$ cat src/rtl/rx_block_lock_pkg.sv
// Shared PCS receive definitions: sync header codes, block-lock FSM states
// and the header-validity helper used by the block-lock logic.
package rx_block_lock_pkg;

  localparam logic [1:0] SYNC_HDR_DATA = 2'b01;
  localparam logic [1:0] SYNC_HDR_CTRL = 2'b10;

  typedef enum logic [1:0] {
    LOCK_TEST      = 2'd0,
    LOCK_SLIP      = 2'd1,
    LOCK_SLIP_WAIT = 2'd2
  } lock_state_t;

  function automatic logic sync_hdr_valid(input logic [1:0] hdr);
    return (hdr == SYNC_HDR_DATA) || (hdr == SYNC_HDR_CTRL);
  endfunction

endpackage

$ cat src/rtl/rx_block_lock_if.sv
// Beat stream between PCS receive stages: one data beat plus the sync header
// that is meaningful on the first beat of each 66b block.
interface rx_block_lock_if #(
  parameter int DATA_WIDTH = 32,
  parameter int HDR_WIDTH  = 2
);

  logic [DATA_WIDTH-1:0] data;
  logic [HDR_WIDTH-1:0]  sync_hdr;
  logic                  data_valid;

  modport master (output data, output sync_hdr, output data_valid);
  modport slave  (input  data, input  sync_hdr, input  data_valid);

endinterface

$ cat src/rtl/rx_block_lock.sv
// 66b block-lock state machine: hunts for sync header alignment by slipping
// block_sync, reports block lock and forwards beats qualified by lock.
module rx_block_lock
  import rx_block_lock_pkg::*;
#(
  parameter int DATA_WIDTH       = 32,
  parameter int HDR_WIDTH        = 2,
  parameter int SH_CNT_MAX       = 64,
  parameter int SH_INVLD_MAX     = 16,
  parameter int SLIP_WAIT_CYCLES = 32
) (
  input  logic            i_clk,
  input  logic            i_reset_n,
  rx_block_lock_if.slave  rx_in,
  rx_block_lock_if.master rx_out,
  output logic            o_slip,
  output logic            o_block_lock
);

  localparam int SH_CNT_W = $clog2(SH_CNT_MAX) + 1;
  localparam int INVLD_W  = $clog2(SH_INVLD_MAX) + 1;
  localparam int WAIT_W   = $clog2(SLIP_WAIT_CYCLES) + 1;

  localparam logic [SH_CNT_W-1:0] SH_CNT_LIMIT   = SH_CNT_W'(SH_CNT_MAX);
  localparam logic [SH_CNT_W-1:0] SH_CNT_ONE     = SH_CNT_W'(1);
  localparam logic [SH_CNT_W-1:0] SH_CNT_ZERO    = SH_CNT_W'(0);
  localparam logic [INVLD_W-1:0]  INVLD_LIMIT    = INVLD_W'(SH_INVLD_MAX);
  localparam logic [INVLD_W-1:0]  INVLD_ONE      = INVLD_W'(1);
  localparam logic [INVLD_W-1:0]  INVLD_ZERO     = INVLD_W'(0);
  localparam logic [WAIT_W-1:0]   WAIT_LAST      = WAIT_W'(SLIP_WAIT_CYCLES - 1);
  localparam logic [WAIT_W-1:0]   WAIT_ONE       = WAIT_W'(1);
  localparam logic [WAIT_W-1:0]   WAIT_ZERO      = WAIT_W'(0);

  lock_state_t           state_q,        state_d;
  logic [SH_CNT_W-1:0]   sh_cnt_q,       sh_cnt_d;
  logic [INVLD_W-1:0]    sh_invld_cnt_q, sh_invld_cnt_d;
  logic [WAIT_W-1:0]     wait_cnt_q,     wait_cnt_d;
  logic                  beat_flag_q,    beat_flag_d;
  logic                  slip_q,         slip_d;
  logic                  lock_q,         lock_d;
  logic [DATA_WIDTH-1:0] data_q,         data_d;
  logic [HDR_WIDTH-1:0]  hdr_q,          hdr_d;
  logic                  valid_q,        valid_d;

  logic                  hdr_beat_s;
  logic                  hdr_ok_s;
  logic [INVLD_W-1:0]    invld_inc_s;

  // Next-state logic for the lock FSM, header counters and forwarding stage.
  always_comb begin
    hdr_beat_s     = rx_in.data_valid & ~beat_flag_q;
    hdr_ok_s       = sync_hdr_valid(rx_in.sync_hdr);
    invld_inc_s    = sh_invld_cnt_q + INVLD_ONE;

    state_d        = state_q;
    sh_cnt_d       = sh_cnt_q;
    sh_invld_cnt_d = sh_invld_cnt_q;
    wait_cnt_d     = wait_cnt_q;
    beat_flag_d    = beat_flag_q ^ rx_in.data_valid;
    slip_d         = 1'b0;
    lock_d         = lock_q;

    case (state_q)
      LOCK_TEST: begin
        // sh_cnt sits at the limit for exactly one cycle: the window verdict.
        if (sh_cnt_q == SH_CNT_LIMIT) begin
          sh_cnt_d       = SH_CNT_ZERO;
          sh_invld_cnt_d = INVLD_ZERO;
          if (sh_invld_cnt_q == INVLD_ZERO) begin
            lock_d = 1'b1;
          end else begin
            lock_d = lock_q;
          end
        end else if (hdr_beat_s) begin
          sh_cnt_d = sh_cnt_q + SH_CNT_ONE;
          if (hdr_ok_s) begin
            sh_invld_cnt_d = sh_invld_cnt_q;
          end else if (!lock_q || (invld_inc_s == INVLD_LIMIT)) begin
            state_d = LOCK_SLIP;
            slip_d  = 1'b1;
            lock_d  = 1'b0;
          end else begin
            sh_invld_cnt_d = invld_inc_s;
          end
        end else begin
          sh_cnt_d = sh_cnt_q;
        end
      end

      LOCK_SLIP: begin
        state_d        = LOCK_SLIP_WAIT;
        lock_d         = 1'b0;
        sh_cnt_d       = SH_CNT_ZERO;
        sh_invld_cnt_d = INVLD_ZERO;
        beat_flag_d    = 1'b0;
        wait_cnt_d     = WAIT_ZERO;
      end

      LOCK_SLIP_WAIT: begin
        // block_sync is realigning; its output is ignored for lock purposes.
        if (wait_cnt_q == WAIT_LAST) begin
          state_d    = LOCK_TEST;
          wait_cnt_d = WAIT_ZERO;
        end else begin
          wait_cnt_d = wait_cnt_q + WAIT_ONE;
        end
      end

      default: begin
        state_d        = LOCK_TEST;
        lock_d         = 1'b0;
        sh_cnt_d       = SH_CNT_ZERO;
        sh_invld_cnt_d = INVLD_ZERO;
        beat_flag_d    = 1'b0;
        wait_cnt_d     = WAIT_ZERO;
      end
    endcase

    data_d = rx_in.data;
    if (hdr_beat_s) begin
      hdr_d = rx_in.sync_hdr;
    end else begin
      hdr_d = hdr_q;
    end
    valid_d = rx_in.data_valid & lock_q & (state_q == LOCK_TEST);
  end

  // State and output registers.
  always_ff @(posedge i_clk or negedge i_reset_n) begin
    if (!i_reset_n) begin
      state_q        <= LOCK_TEST;
      sh_cnt_q       <= SH_CNT_ZERO;
      sh_invld_cnt_q <= INVLD_ZERO;
      wait_cnt_q     <= WAIT_ZERO;
      beat_flag_q    <= 1'b0;
      slip_q         <= 1'b0;
      lock_q         <= 1'b0;
      data_q         <= {DATA_WIDTH{1'b0}};
      hdr_q          <= {HDR_WIDTH{1'b0}};
      valid_q        <= 1'b0;
    end else begin
      state_q        <= state_d;
      sh_cnt_q       <= sh_cnt_d;
      sh_invld_cnt_q <= sh_invld_cnt_d;
      wait_cnt_q     <= wait_cnt_d;
      beat_flag_q    <= beat_flag_d;
      slip_q         <= slip_d;
      lock_q         <= lock_d;
      data_q         <= data_d;
      hdr_q          <= hdr_d;
      valid_q        <= valid_d;
    end
  end

  assign o_slip            = slip_q;
  assign o_block_lock      = lock_q;
  assign rx_out.data       = data_q;
  assign rx_out.sync_hdr   = hdr_q;
  assign rx_out.data_valid = valid_q;

endmodule

$ cat src/flat_wrapper.sv
// flat-port wrapper written by rule: the top's interface ports become plain ports
module rx_block_lock_flat import rx_block_lock_pkg::*;
#(
  parameter int DATA_WIDTH       = 32,
  parameter int HDR_WIDTH        = 2,
  parameter int SH_CNT_MAX       = 64,
  parameter int SH_INVLD_MAX     = 16,
  parameter int SLIP_WAIT_CYCLES = 32
)
  (i_clk, i_reset_n, o_slip, o_block_lock, rx_in_data, rx_in_sync_hdr, rx_in_data_valid, rx_out_data, rx_out_sync_hdr, rx_out_data_valid);
  rx_block_lock_if #(.DATA_WIDTH(DATA_WIDTH), .HDR_WIDTH(HDR_WIDTH)) rx_in_i ();
  rx_block_lock_if #(.DATA_WIDTH(DATA_WIDTH), .HDR_WIDTH(HDR_WIDTH)) rx_out_i ();
  input  logic i_clk;
  input  logic i_reset_n;
  output logic o_slip;
  output logic o_block_lock;
  input wire logic [$bits(rx_in_i.data)-1:0] rx_in_data;
  input wire logic [$bits(rx_in_i.sync_hdr)-1:0] rx_in_sync_hdr;
  input wire logic [$bits(rx_in_i.data_valid)-1:0] rx_in_data_valid;
  output wire logic [$bits(rx_out_i.data)-1:0] rx_out_data;
  output wire logic [$bits(rx_out_i.sync_hdr)-1:0] rx_out_sync_hdr;
  output wire logic [$bits(rx_out_i.data_valid)-1:0] rx_out_data_valid;
  assign rx_in_i.data = rx_in_data;
  assign rx_in_i.sync_hdr = rx_in_sync_hdr;
  assign rx_in_i.data_valid = rx_in_data_valid;
  assign rx_out_data = rx_out_i.data;
  assign rx_out_sync_hdr = rx_out_i.sync_hdr;
  assign rx_out_data_valid = rx_out_i.data_valid;
  rx_block_lock #(.DATA_WIDTH(DATA_WIDTH), .HDR_WIDTH(HDR_WIDTH), .SH_CNT_MAX(SH_CNT_MAX), .SH_INVLD_MAX(SH_INVLD_MAX), .SLIP_WAIT_CYCLES(SLIP_WAIT_CYCLES)) u_core (.i_clk(i_clk), .i_reset_n(i_reset_n), .rx_in(rx_in_i), .rx_out(rx_out_i), .o_slip(o_slip), .o_block_lock(o_block_lock));
endmodule
$ cat config.mk
export PLATFORM = asap7
export DESIGN_NAME = rx_block_lock_flat
export DESIGN_NICKNAME = d
export VERILOG_FILES = /design/src/rtl/rx_block_lock_pkg.sv /design/src/rtl/rx_block_lock_if.sv /design/src/rtl/rx_block_lock.sv /design/src/flat_wrapper.sv
export SDC_FILE = /design/constraint.sdc
export NUM_CORES = 1
export LEC_CHECK = 0
export BUFFER_PORTS_ARGS = -buffer_cell BUFx2_ASAP7_75t_R
export CORE_MARGIN = 1
export CORE_UTILIZATION = 40
export CORNER = TC
export DETAILED_ROUTE_END_ITERATION = 12
export PLACE_DENSITY = 0.74
export SLEW_MARGIN = 20
export SYNTH_ARGS = -nofsm -noshare
export SYNTH_HDL_FRONTEND = slang
export SYNTH_SLANG_ARGS = --single-unit
$ cat constraint.sdc
# times in ps, capacitances in fF
create_clock -name i_clk -period 455 [get_ports i_clk]
set_input_delay 91 -clock i_clk [delete_from_list [all_inputs] [get_ports i_clk]]
set_output_delay 91 -clock i_clk [all_outputs]
set_load 0.5 [all_outputs]
After elaboration in Yosys (flattened, before gate mapping):

Index checks and enable logic that the tools add are counted.

* divide/modulo/power cells: 0
* shift operators: 0
* magnitude comparators: 0
* multiplexer cells: 28
* reductions and logical operators: 10
* bitwise gates (word level): 6
* multipliers: 0
* equality and inequality tests: 17
* $add $sub $neg: 3

Operator list (number)
* $mux 5: 4
* $mux 7: 2
* $pmux 7 s2: 1
* $pmux 6 s2: 1
* $mux 1: 11
* $mux 2: 5
* $pmux 5 s2: 1
* $reduce_and 5->1: 2
* $add 7x1->7 const B: 1
* $eq 7x7->1 const B: 1
* $add 6x1->6 const B: 1
* $eq 6x5->1 const B: 1
* $mux 6: 1
* $ne 2x1->1 const B: 3
* $ne 3x1->1 const B: 2
* $ne 3x3->1 const B: 2
* $pmux 2 s3: 1
* $add 5x1->5 const B: 1
* $eq 5x5->1 const B: 1
* $logic_not 5->1: 1
* $eq 2x1->1 const B: 2
* $eq 2x2->1 const B: 2
* $ne 2x2->1 const B: 2
* $reduce_and 4->1: 1
* 10 further kinds: 14

* output and inout bits: 37
* latch bits: 0
* bits in read-only memories: 0
* bits of input ports: 37
* memory bits (writable): 0
* register bits: 58
* memories: 0
* word-level logic and storage cells: 74

Longest topological paths before layout:

Gate-level depths: netlist (run 1).

* depth after elaboration: 8
* depth in mapped cells: 6
* depth with buffers taken out: 5

Worst setup path before layout (run 1):

Ideal clock, no wire load.

* path kind: input to register
* start point: in rx_in_sync_hdr[1]
* end point: reg u_core.sh_invld_cnt_q[2]
* arrival: 242.8 ps
* data required time: 446.6 ps
* path slack: 203.8 ps
* buffers on the path: 0
* cell stages on the path: 5
* cells stage by stage: XNOR2x2 -> NAND2x1 -> OR5x1 -> AO22x1 -> OA21x2

* cells in the longest elaborated chain, start to end: 4
* elaborated cells on any way between the ends: 5
* those cells by class: 3 x eq/ne; 2 x reduce/logical

RTL lines
* start, declared: RTL line flat_wrapper.sv:18 `input wire logic [$bits(rx_in_i.sync_hdr)-1:0] rx_in_sync_hdr;`
* $eq 2x1->1 / $eq 2x2->1 (equally long branches): RTL line rx_block_lock_pkg.sv:15 `return (hdr == SYNC_HDR_DATA) || (hdr == SYNC_HDR_CTRL);`
* $logic_or 1x1->1 (*): RTL line rx_block_lock_pkg.sv:15
* $ne 3x3->1 (no source line) (*)
* $reduce_and 4->1 (no source line) (*)
* end signal, assigned: RTL line rx_block_lock.sv:144 `sh_invld_cnt_q <= sh_invld_cnt_d;`
* end, declared: RTL line rx_block_lock.sv:36 `logic [INVLD_W-1:0] sh_invld_cnt_q, sh_invld_cnt_d;`

Every way passes the cells marked *; elsewhere a longest branch is shown, timed or not.
A chain may end at the register's enable or synchronous reset.

Final worst setup path (run 1):

* start point: reg u_core.lock_q, in the netlist u_core.o_block_lock
* end point: out o_block_lock

RTL lines
* start, declared: RTL line rx_block_lock.sv:40 `logic lock_q, lock_d;`
* start signal, assigned: RTL line rx_block_lock.sv:148 `lock_q <= lock_d;`
* end, declared: RTL line flat_wrapper.sv:16 `output logic o_block_lock;`

No word-level cell between the ends.

==> metrics.cfg, run 1 <==
[timing]
setup_repair_after_global_routing_missed_its_margin = no
timing.final.hold_violations = 0
finalSetupViolCount = 0
worstMarginPinSlew_ps = 152
fin_setup_tns_ps = 0
skew_ps = 6.07
crit_path_time_final_ps = 300
maxSlewViolCount = 0
timing.fmax_mhz = 3340
timing.max_slew.rel_slack_pct = 52.5
finalCritPeriodShare_pct = 65.9

[power_and_ir_drop]
worst_vdd_drop_mv = 1.92
power_leakage_nw = 29.4
power-per-cell-area_nw_per_um2 = 8520

[synth]
synth-seq-area-share_pct = 63.8
synthesis.area_per_instance_sq_um = 0.167
mappedNetlistArea_sq_um = 34.5
postSynthRegisterBits = 58
cell_variety_after_synth = 29
synthCells = 207
netlist.top_cell.by_area = DFFASRHQNx1
synth-warning-count = 1
synthTopCellsByArea = DFFASRHQNx1, INVx1, AND2x2
fraction_of_synthesized_cell_area_taken_by_the_top_area_cell_type_pct = 63.8

[detailed_routing]
first_iter_violations = 128
drc = 0
via_per_inst = 5.44
drt_antenna_net_count = 0
route.final.wire_length_um = 622
detail_route.first_pass.iterations = 3
wire_per_inst_um = 1.49
detailroute.via_count = 2275

[floorplanning]
die_area_sq_um = 127
die_y_um = 11.3
floorplan.die.width_um = 11.3
initial_utilization_pct = 40.7
fp.coreArea_sq_um = 84.8
num_io_pins = 74
core.rowCount = 34

[critical_path]
worstPathRequired_ps = 364
startpoint_type_of_the_worst_setup_path = flip-flop
critical_path.n_buffers_inverters = 2
path_max_fanout = 8
list_of_cells_traversed_by_the_critical_path = INVx1 -> BUFx2
slowest_stage_delay_on_critical_path_ps = 91
cp-end-kind = output pin
worst_ep_arrival_time_ps = 209
critical_path.top_delay_family = flip-flops
critical_path.slowest_cell = DFFASRHQNx1
worst-setup-path-type = reg -> out

[layout]
finish.cell_count_without_fillers = 418
final-seq-area_sq_um = 22.0
post_route_cells_drive_above_1_share_pct = 39.4
layout.cells.most_common = BUFx2
stdcell_area_sq_um = 46.0
syn_to_final_growth_pct = 33.5
layout.cells.most_common_list = BUFx2, DFFASRHQNx1, TIEHIx1
final_net_count = 382
antenna_cells = 0
nFillCells = 404
multiInputGateArea_sq_um = 9.89

[clock_tree]
cts_post_setup_buffers_inserted = 0
clock_pin_slew_reported_for_the_worst_setup_and_hold_paths_after_clock_tree_synthesis_ps = 34
cts_num_sinks = 58
clock_latency_ps = 61
cts-root-to-sink-buffers = 2
cts_stage_hold_buffer_count = 0
cts.repair.resized = 0
cts-buffers-inserted = 9
cts_htree_levels = 3
tritoncts = done
cts_root_buffer = BUFx2

[place]
globalplace.congestion = 0.495
placed_cells_incl_taps = 400
portBuffers = 73
post-dp-hpwl_um = 454
area_of_placed_instances_sq_um = 43.9

[global_routing]
grt_pass1_wl_um = 965
first_global_vias = 1986
m2_use_gr_pct = 14.7
global_route.usage.m4_pct = 3.00
globalRoute.busiestLayer = M2
global_route.usage.m3_pct = 9.99
global_route.usage.total_pct = 6.08
grt.overflow.total = 0
maximum_number_of_pins_on_one_net_before_global_route_repair = 59

[outcome]
outcome = finished clean

[hold_path]
hold_path_class = in -> reg

[run]
max_cap_violations = 0

-- cell type report --
| cell class | instances | share of cell area, % |
|---|---|---|
| multi-input combinational | 94 | 21.5 |
| tie | 58 | 5.52 |
| inverter | 49 | 4.69 |
| sequential | 58 | 47.8 |
| tap | 68 | 4.31 |
| clock buffer | 13 | 2.85 |
| clock inverter | 3 | 0.507 |
| timing repair buffer | 75 | 12.8 |
-- flip-flops by register name (all words and copies together) (netlist names), 2 cells and up --
signal	cells
u_core.rx_out.data	32
u_core.rx_out.sync_hdr	2
u_core.sh_cnt_q	7
u_core.sh_invld_cnt_q	5
u_core.state_q	2
u_core.wait_cnt_q	6
-- layer usage --
layer | share of wire [%] | wire [um]
M3 | 43 | 270
M5 | 4.3 | 27
M7 | 0 | 0
M2 | 37 | 232
M6 | 0 | 0
M4 | 15 | 91
-- metrics by stage --
step	power, mW	worst slack (ps)	hold WS [ps]	utilization (%)
after floorplan	0.266	204	63.3	-
after detailed placement	0.288	176	65.0	51.8
after global routing	0.408	141	13.6	54.3
final	0.392	155	22.6	54.3
after global placement	0.286	178	64.4	51.8
after CTS	0.394	152	20.6	53.6
-- logic make-up (layout without fill, tap and decap cells) --
family / Yosys count / count (layout) / synth area share [%]
AO/OA/AOI/OAI: 28 / 28 / 8.50
XOR/XNOR: 8 / 8 / 3.72
buffers and inverters: 54 / 140 / 7.40
flip-flops: 58 / 58 / 63.8
other: 1 / 58 / 0.127
AND/OR/NAND/NOR: 58 / 58 / 16.5
-- synthesized netlist by cell type --
cell type and number:
AO22x1 1, OR4x2 2, INVx2 1, BUFx2 3, INVx1 48, DFFASRHQNx1 58, XOR2x2 2, OR4x1 4
OA211x2 6, OR2x2 3, NAND3x1 1, AND4x1 4, AND2x2 12, OAI21x1 3, NAND2x1 7, TIEHIx1 1
BUFx3 2, AND2x4 1, AND4x2 1, OR3x1 6, XNOR2x2 6, NOR2x1 3, AO21x1 6, AO21x2 2
OA21x2 10, NOR3x1 3, AND3x1 9, OR5x1 1, AND3x2 1
-- worst paths after layout --
kind                                      start                  endpoint  slack, ps  cells after the start
max                         u_core.o_block_lock              o_block_lock        155                      2
min reg2reg                u_core.wait_cnt_q[5]      u_core.wait_cnt_q[5]         64                      2
min in group asynchronous             i_reset_n        u_core.sh_cnt_q[4]         32                      1
max in group asynchronous             i_reset_n  u_core.sh_invld_cnt_q[0]        328                      3
min                              rx_in_data[31]    u_core.rx_out.data[31]         23                      1
max reg2reg                   u_core.state_q[1]       u_core.o_block_lock        183                      5
-- report_power, final --
group / internal, mW / switching [mW]
logic: 0.0616 / 0.0459
clock network: 0.0502 / 0.0557
registers: 0.151 / 0.0274
-- worst register-to-register path, stage by stage (launching register included) --
cell         delay (ps)
DFFASRHQNx1         114
INVx2                38
NAND2x1              23
AND4x2               38
OA21x2               22
OA21x2               21
No activity file was read; power rests on OpenSTA's default activity.
==> run 2, diff against run 1 <==
ABC_AREA = 1   (was unset)
PLACE_DENSITY = 0.73   (was 0.74)
clock period = 310 ps   (was 455 ps; I/O delays follow)
==> metrics.cfg, run 2 <==
[clock_tree]
cts-root-to-sink-buffers = 2
cts-buffers-inserted = 9
cts_htree_levels = 3
cts.repair.resized = 0
cts_root_buffer = BUFx2
cts_post_setup_buffers_inserted = 0
clock_pin_slew_reported_for_the_worst_setup_and_hold_paths_after_clock_tree_synthesis_ps = 31
cts_stage_hold_buffer_count = 32
clock_latency_ps = 62
cts_num_sinks = 58
tritoncts = done

[critical_path]
worstPathRequired_ps = 353
worst-setup-path-type = reg -> reg
timing.reg2reg.worst_path_depth = 6
reg2reg_setup_slack_ps = 26
cp-end-kind = flip-flop
list_of_cells_traversed_by_the_critical_path = INVx1 -> NOR2x1 -> AO21x1 -> BUFx3 -> NAND2x1 -> OA21x2
slowest_stage_delay_on_critical_path_ps = 86
critical_path.reg2reg.endpoint = u_core.sh_cnt_q[1]
rr_startpoint = u_core.state_q[0]
path_max_fanout = 10
worst_ep_arrival_time_ps = 328
critical_path.slowest_cell = DFFASRHQNx1
startpoint_type_of_the_worst_setup_path = flip-flop

[synth]
synth.top_cells.by_count = INVx1, DFFASRHQNx1, NAND2x1
synthTopCellsByArea = DFFASRHQNx1, INVx1, NAND2x1
netlist.top_cell.by_area = DFFASRHQNx1
synth_most_common_cell = INVx1
mappedNetlistArea_sq_um = 35.9
synth-warning-count = 1
cell_variety_after_synth = 25
postSynthRegisterBits = 58
synthCells = 227
synth-seq-area-share_pct = 61.3
fraction_of_synthesized_cell_area_taken_by_the_top_area_cell_type_pct = 61.3
main_synth_ff_type = DFFASRHQNx1
postSynth.asyncResetShare_pct = 100
synthesis.area_per_instance_sq_um = 0.158

[timing]
finalSetupViolCount = 0
fin_setup_tns_ps = 0
worstMarginPinSlew_ps = 117
timing.max_slew.rel_slack_pct = 63.4
fin_hold_ws_ps = 9.89
timing.final.hold_violations = 0
timing.fmax_mhz = 3520
setup_repair_after_global_routing_missed_its_margin = no
maxSlewViolCount = 0
skew_ps = 5.70
finalCritPeriodShare_pct = 91.7
crit_path_time_final_ps = 284

[floorplanning]
initial_utilization_pct = 41.6
fp.coreArea_sq_um = 86.3
core.rowCount = 34
num_io_pins = 74
die_area_sq_um = 132
floorplan.die.width_um = 11.5
die_y_um = 11.5

[detailed_routing]
via_per_inst = 5.31
routed_length_on_m3_um = 308
detail_route.first_pass.iterations = 3
drc = 0
first_iter_violations = 36
wire_per_inst_um = 1.45
m4_length_um = 74
detailroute.via_count = 2543
route.layer.m2.wl_um = 284
drt_antenna_net_count = 0
route.final.wire_length_um = 693

[layout]
layout.cells.most_common_list = BUFx2, INVx1, DFFASRHQNx1, TIEHIx1, NAND2x1
nFillCells = 426
syn_to_final_growth_pct = 39.8
final_net_count = 443
largest_register_ffs = 32
layout.cells.most_common = BUFx2
post_route_cells_drive_above_1_share_pct = 35.3
antenna_cells = 0

[place]
portBuffers = 73
post-dp-hpwl_um = 511
globalplace.congestion = 0.510

[power_and_ir_drop]
power-per-cell-area_nw_per_um2 = 14500
power_leakage_nw = 30.8
worst_vdd_drop_mv = 3.95

[global_routing]
grt_pass1_wl_um = 1160
maximum_number_of_pins_on_one_net_before_global_route_repair = 35
grt.overflow.total = 0
first_global_vias = 2383
global_route.usage.total_pct = 6.83

[hold_path]
hold_path_class = in -> async

[run]
max_cap_violations = 0

[outcome]
outcome = finished clean

## run 2: changes by cell type after synthesis, moves of 6 or more
cell     before  now
NAND2x1       7   20
NOR2x1        3   16
INVx1        48   59
OAI21x1       3   13
AND2x2       12    3
XNOR2x2       6    0
## run 2: final cells by class
type | count | area (sq um) | area share (%)
timing repair buffer | 112 | 8.33 | 16.6
clock buffer | 13 | 1.31 | 2.62
tap | 68 | 1.98 | 3.96
clock inverter | 3 | 0.233 | 0.465
tie | 58 | 2.54 | 5.06
sequential | 58 | 22.0 | 43.9
inverter | 60 | 2.67 | 5.32
multi-input combinational | 107 | 11.1 | 22.1
## run 2: kinds of logic (layout without fill, tap and decap cells)
group	count (synthesis)	after routing	share of synthesized area [%]
and+or+nand+nor	67	67	18.5
buffers and inverters	61	188	7.68
DFF	58	58	61.3
AOI/OAI and AO/OA	37	37	11.1
xor gates and xnor gates	3	3	1.34
other	1	58	0.122
## run 2: metrics by stage
stage	total power, mW	worst slack (ps)	std cells	utilization (%)	cell area (sq um)
6_report	0.727	25.6	479	58.1	50.1
5_1_grt	0.756	16.1	479	58.1	50.1
4_1_cts	0.730	28.2	479	58.1	50.1
3_5_place_dp	0.571	33.0	431	53.6	46.2
3_3_place_gp	0.568	36.8	431	53.6	46.2
2_1_floorplan	0.506	33.6	284	-	38.4
## run 2: worst max-delay path by stage
stage,from,end,slack (ps),depth (start not counted)
2_1_floorplan,u_core.state_q[1],u_core.sh_invld_cnt_q[2],34,7
3_3_place_gp,u_core.state_q[0],u_core.sh_cnt_q[2],37,7
3_5_place_dp,u_core.state_q[0],u_core.sh_cnt_q[2],33,6
4_1_cts,u_core.state_q[0],u_core.sh_cnt_q[1],28,7
5_1_grt,u_core.state_q[0],u_core.sh_cnt_q[1],16,6
6_report,u_core.state_q[0],u_core.sh_cnt_q[1],26,6
## run 2: routing by layer
metal | share of wire (%) | global-route usage (%)
M2 | 41 | 16.7
M3 | 44 | 12.3
M4 | 11 | 2.19
M5 | 3.8 | 2.74
M6 | 0 | 0
M7 | 0 | 0
## run 2: worst max-delay path, delay by kind of cell, from the launching register on
family / cells / cell delay [ps]
AO/OA/AOI/OAI: 2 / 60
flip-flops: 1 / 86
AND/OR/NAND/NOR: 2 / 55
buffers and inverters: 2 / 63
## run 2: power breakdown
group          total (mW)  leakage, nW  switching, mW  internal (mW)
sequential          0.267         9.91         0.0353          0.232
clock               0.155         1.79         0.0816         0.0737
combinational       0.304         19.1          0.173          0.132
total               0.727         30.8          0.290          0.437
==> run 3, diff against run 2 <==
GPL_ROUTABILITY_DRIVEN = 1   (was unset)
PLACE_DENSITY = unset   (was 0.73)
==> metrics.cfg, run 3 (synthesis gave the netlist of run 2 again) <==
[timing]
timing.final.hold_violations = 0
fin_setup_tns_ps = 0
crit_path_time_final_ps = 278
skew_ps = 6.55
timing.fmax_mhz = 3600
setup_repair_after_global_routing_missed_its_margin = no
timing.max_slew.rel_slack_pct = 70.5
finalSetupViolCount = 0
finalCritPeriodShare_pct = 89.7
worstMarginPinSlew_ps = 94.3
maxSlewViolCount = 0

[detailed_routing]
detail_route.first_pass.iterations = 2
drc = 0
detailroute.via_count = 2564
wire_per_inst_um = 1.44
routed_length_on_m3_um = 312
drt_antenna_net_count = 0
via_per_inst = 5.34
route.final.wire_length_um = 692
m4_length_um = 69
first_iter_violations = 39
route.layer.m2.wl_um = 283

[critical_path]
cp-end-kind = flip-flop
reg2reg_setup_slack_ps = 32
startpoint_type_of_the_worst_setup_path = flip-flop
slowest_stage_delay_on_critical_path_ps = 86
worst_ep_arrival_time_ps = 325
worst-setup-path-type = reg -> reg
critical_path.slowest_cell = DFFASRHQNx1
path_max_fanout = 8
list_of_cells_traversed_by_the_critical_path = INVx1 -> NOR2x1 -> AO21x1 -> BUFx3 -> NAND2x1 -> OA21x2
worstPathRequired_ps = 357

[power_and_ir_drop]
power-per-cell-area_nw_per_um2 = 14100
worst_vdd_drop_mv = 3.71
report.power.total_uw = 705
power_leakage_nw = 30.4

[clock_tree]
cts-buffers-inserted = 9
clock_latency_ps = 63
cts_num_sinks = 58
cts_stage_hold_buffer_count = 32
cts-root-to-sink-buffers = 2
cts_htree_levels = 3
cts_post_setup_buffers_inserted = 0
tritoncts = done
cts_root_buffer = BUFx2
cts.repair.resized = 0
clock_pin_slew_reported_for_the_worst_setup_and_hold_paths_after_clock_tree_synthesis_ps = 35

[global_routing]
grt.overflow.total = 0
global_route.usage.total_pct = 6.81
maximum_number_of_pins_on_one_net_before_global_route_repair = 39
grt_pass1_wl_um = 1160
first_global_vias = 2419

[place]
globalplace.congestion = 0.536
placed_cells_incl_taps = 432
post-dp-hpwl_um = 516
portBuffers = 73

[layout]
final_net_count = 444
layout.cells.most_common = BUFx2
layout.cells.most_common_list = BUFx2, INVx1, DFFASRHQNx1, TIEHIx1, NAND2x1
post_route_cells_drive_above_1_share_pct = 35.4
syn_to_final_growth_pct = 39.1
largest_register_ffs = 32
antenna_cells = 0
finish.cell_count_without_fillers = 480

[floorplanning]
fp.coreArea_sq_um = 86.3
die_y_um = 11.5
num_io_pins = 74
floorplan.die.width_um = 11.5
die_area_sq_um = 132
initial_utilization_pct = 41.6
core.rowCount = 34

[outcome]
outcome = finished clean

[run]
max_cap_violations = 0

[hold_path]
hold_path_class = in -> async

## run 3: path summary, 6_finish.rpt
check                                         start                endpoint  cells after the start
max in group asynchronous                 i_reset_n  u_core.rx_out.data[24]                      2
worst max-delay path              u_core.state_q[0]      u_core.sh_cnt_q[1]                      6
worst max register to register    u_core.state_q[0]      u_core.sh_cnt_q[1]                      6
min in group i_clk                   rx_in_data[12]  u_core.rx_out.data[12]                      2
worst min register to register  u_core.o_block_lock     u_core.o_block_lock                      1
worst min-delay path                      i_reset_n      u_core.sh_cnt_q[1]                      1
## run 3: per-layer routing
metal / global-route usage, % / part of all wire, % / up-vias
M3: 12.3 / 45 / 144
M1: - / - / 994
M4: 2.83 / 10 / 33
M6: 0 / 0 / 0
M2: 16.3 / 41 / 1393
M7: 0 / 0 / -
M5: 2.27 / 3.8 / 0
## run 3: report_power, final
group          switching [mW]  internal (mW)  leakage (nW)
combinational           0.174          0.134          19.2
clock                  0.0885         0.0413          1.27
sequential             0.0353          0.232          9.91
total                   0.298          0.407          30.4
## run 3: metrics by stage
step	setup WS [ps]	hold WS, ps	util, %	cell area, sq um
floorplan	33.6	40.8	-	38.4
global placement	39.7	58.3	53.7	46.3
detailed placement	34.5	58.1	53.7	46.3
CTS	31.1	5.08	57.9	49.9
global route	20.3	3.25	57.9	49.9
finish	32.0	4.43	57.9	49.9
## run 3: final cells by class
class | count | area [sq um]
multi-input cells | 107 | 11.1
tie cells | 58 | 2.54
inverters | 60 | 2.67
fillers | 484 | 36.3
repair buffers | 113 | 8.41
clock inverters | 6 | 0.510
clock buffers | 10 | 0.729
well taps | 68 | 1.98
flip-flops and latches | 58 | 22.0
## run 3: critical path, delay by kind of cell, from the launching register on
family,cells,cell delay (ps)
DFF,1,86
AOI/OAI and AO/OA,2,64
buffers and inverters,2,59
and+or+nand+nor,2,52
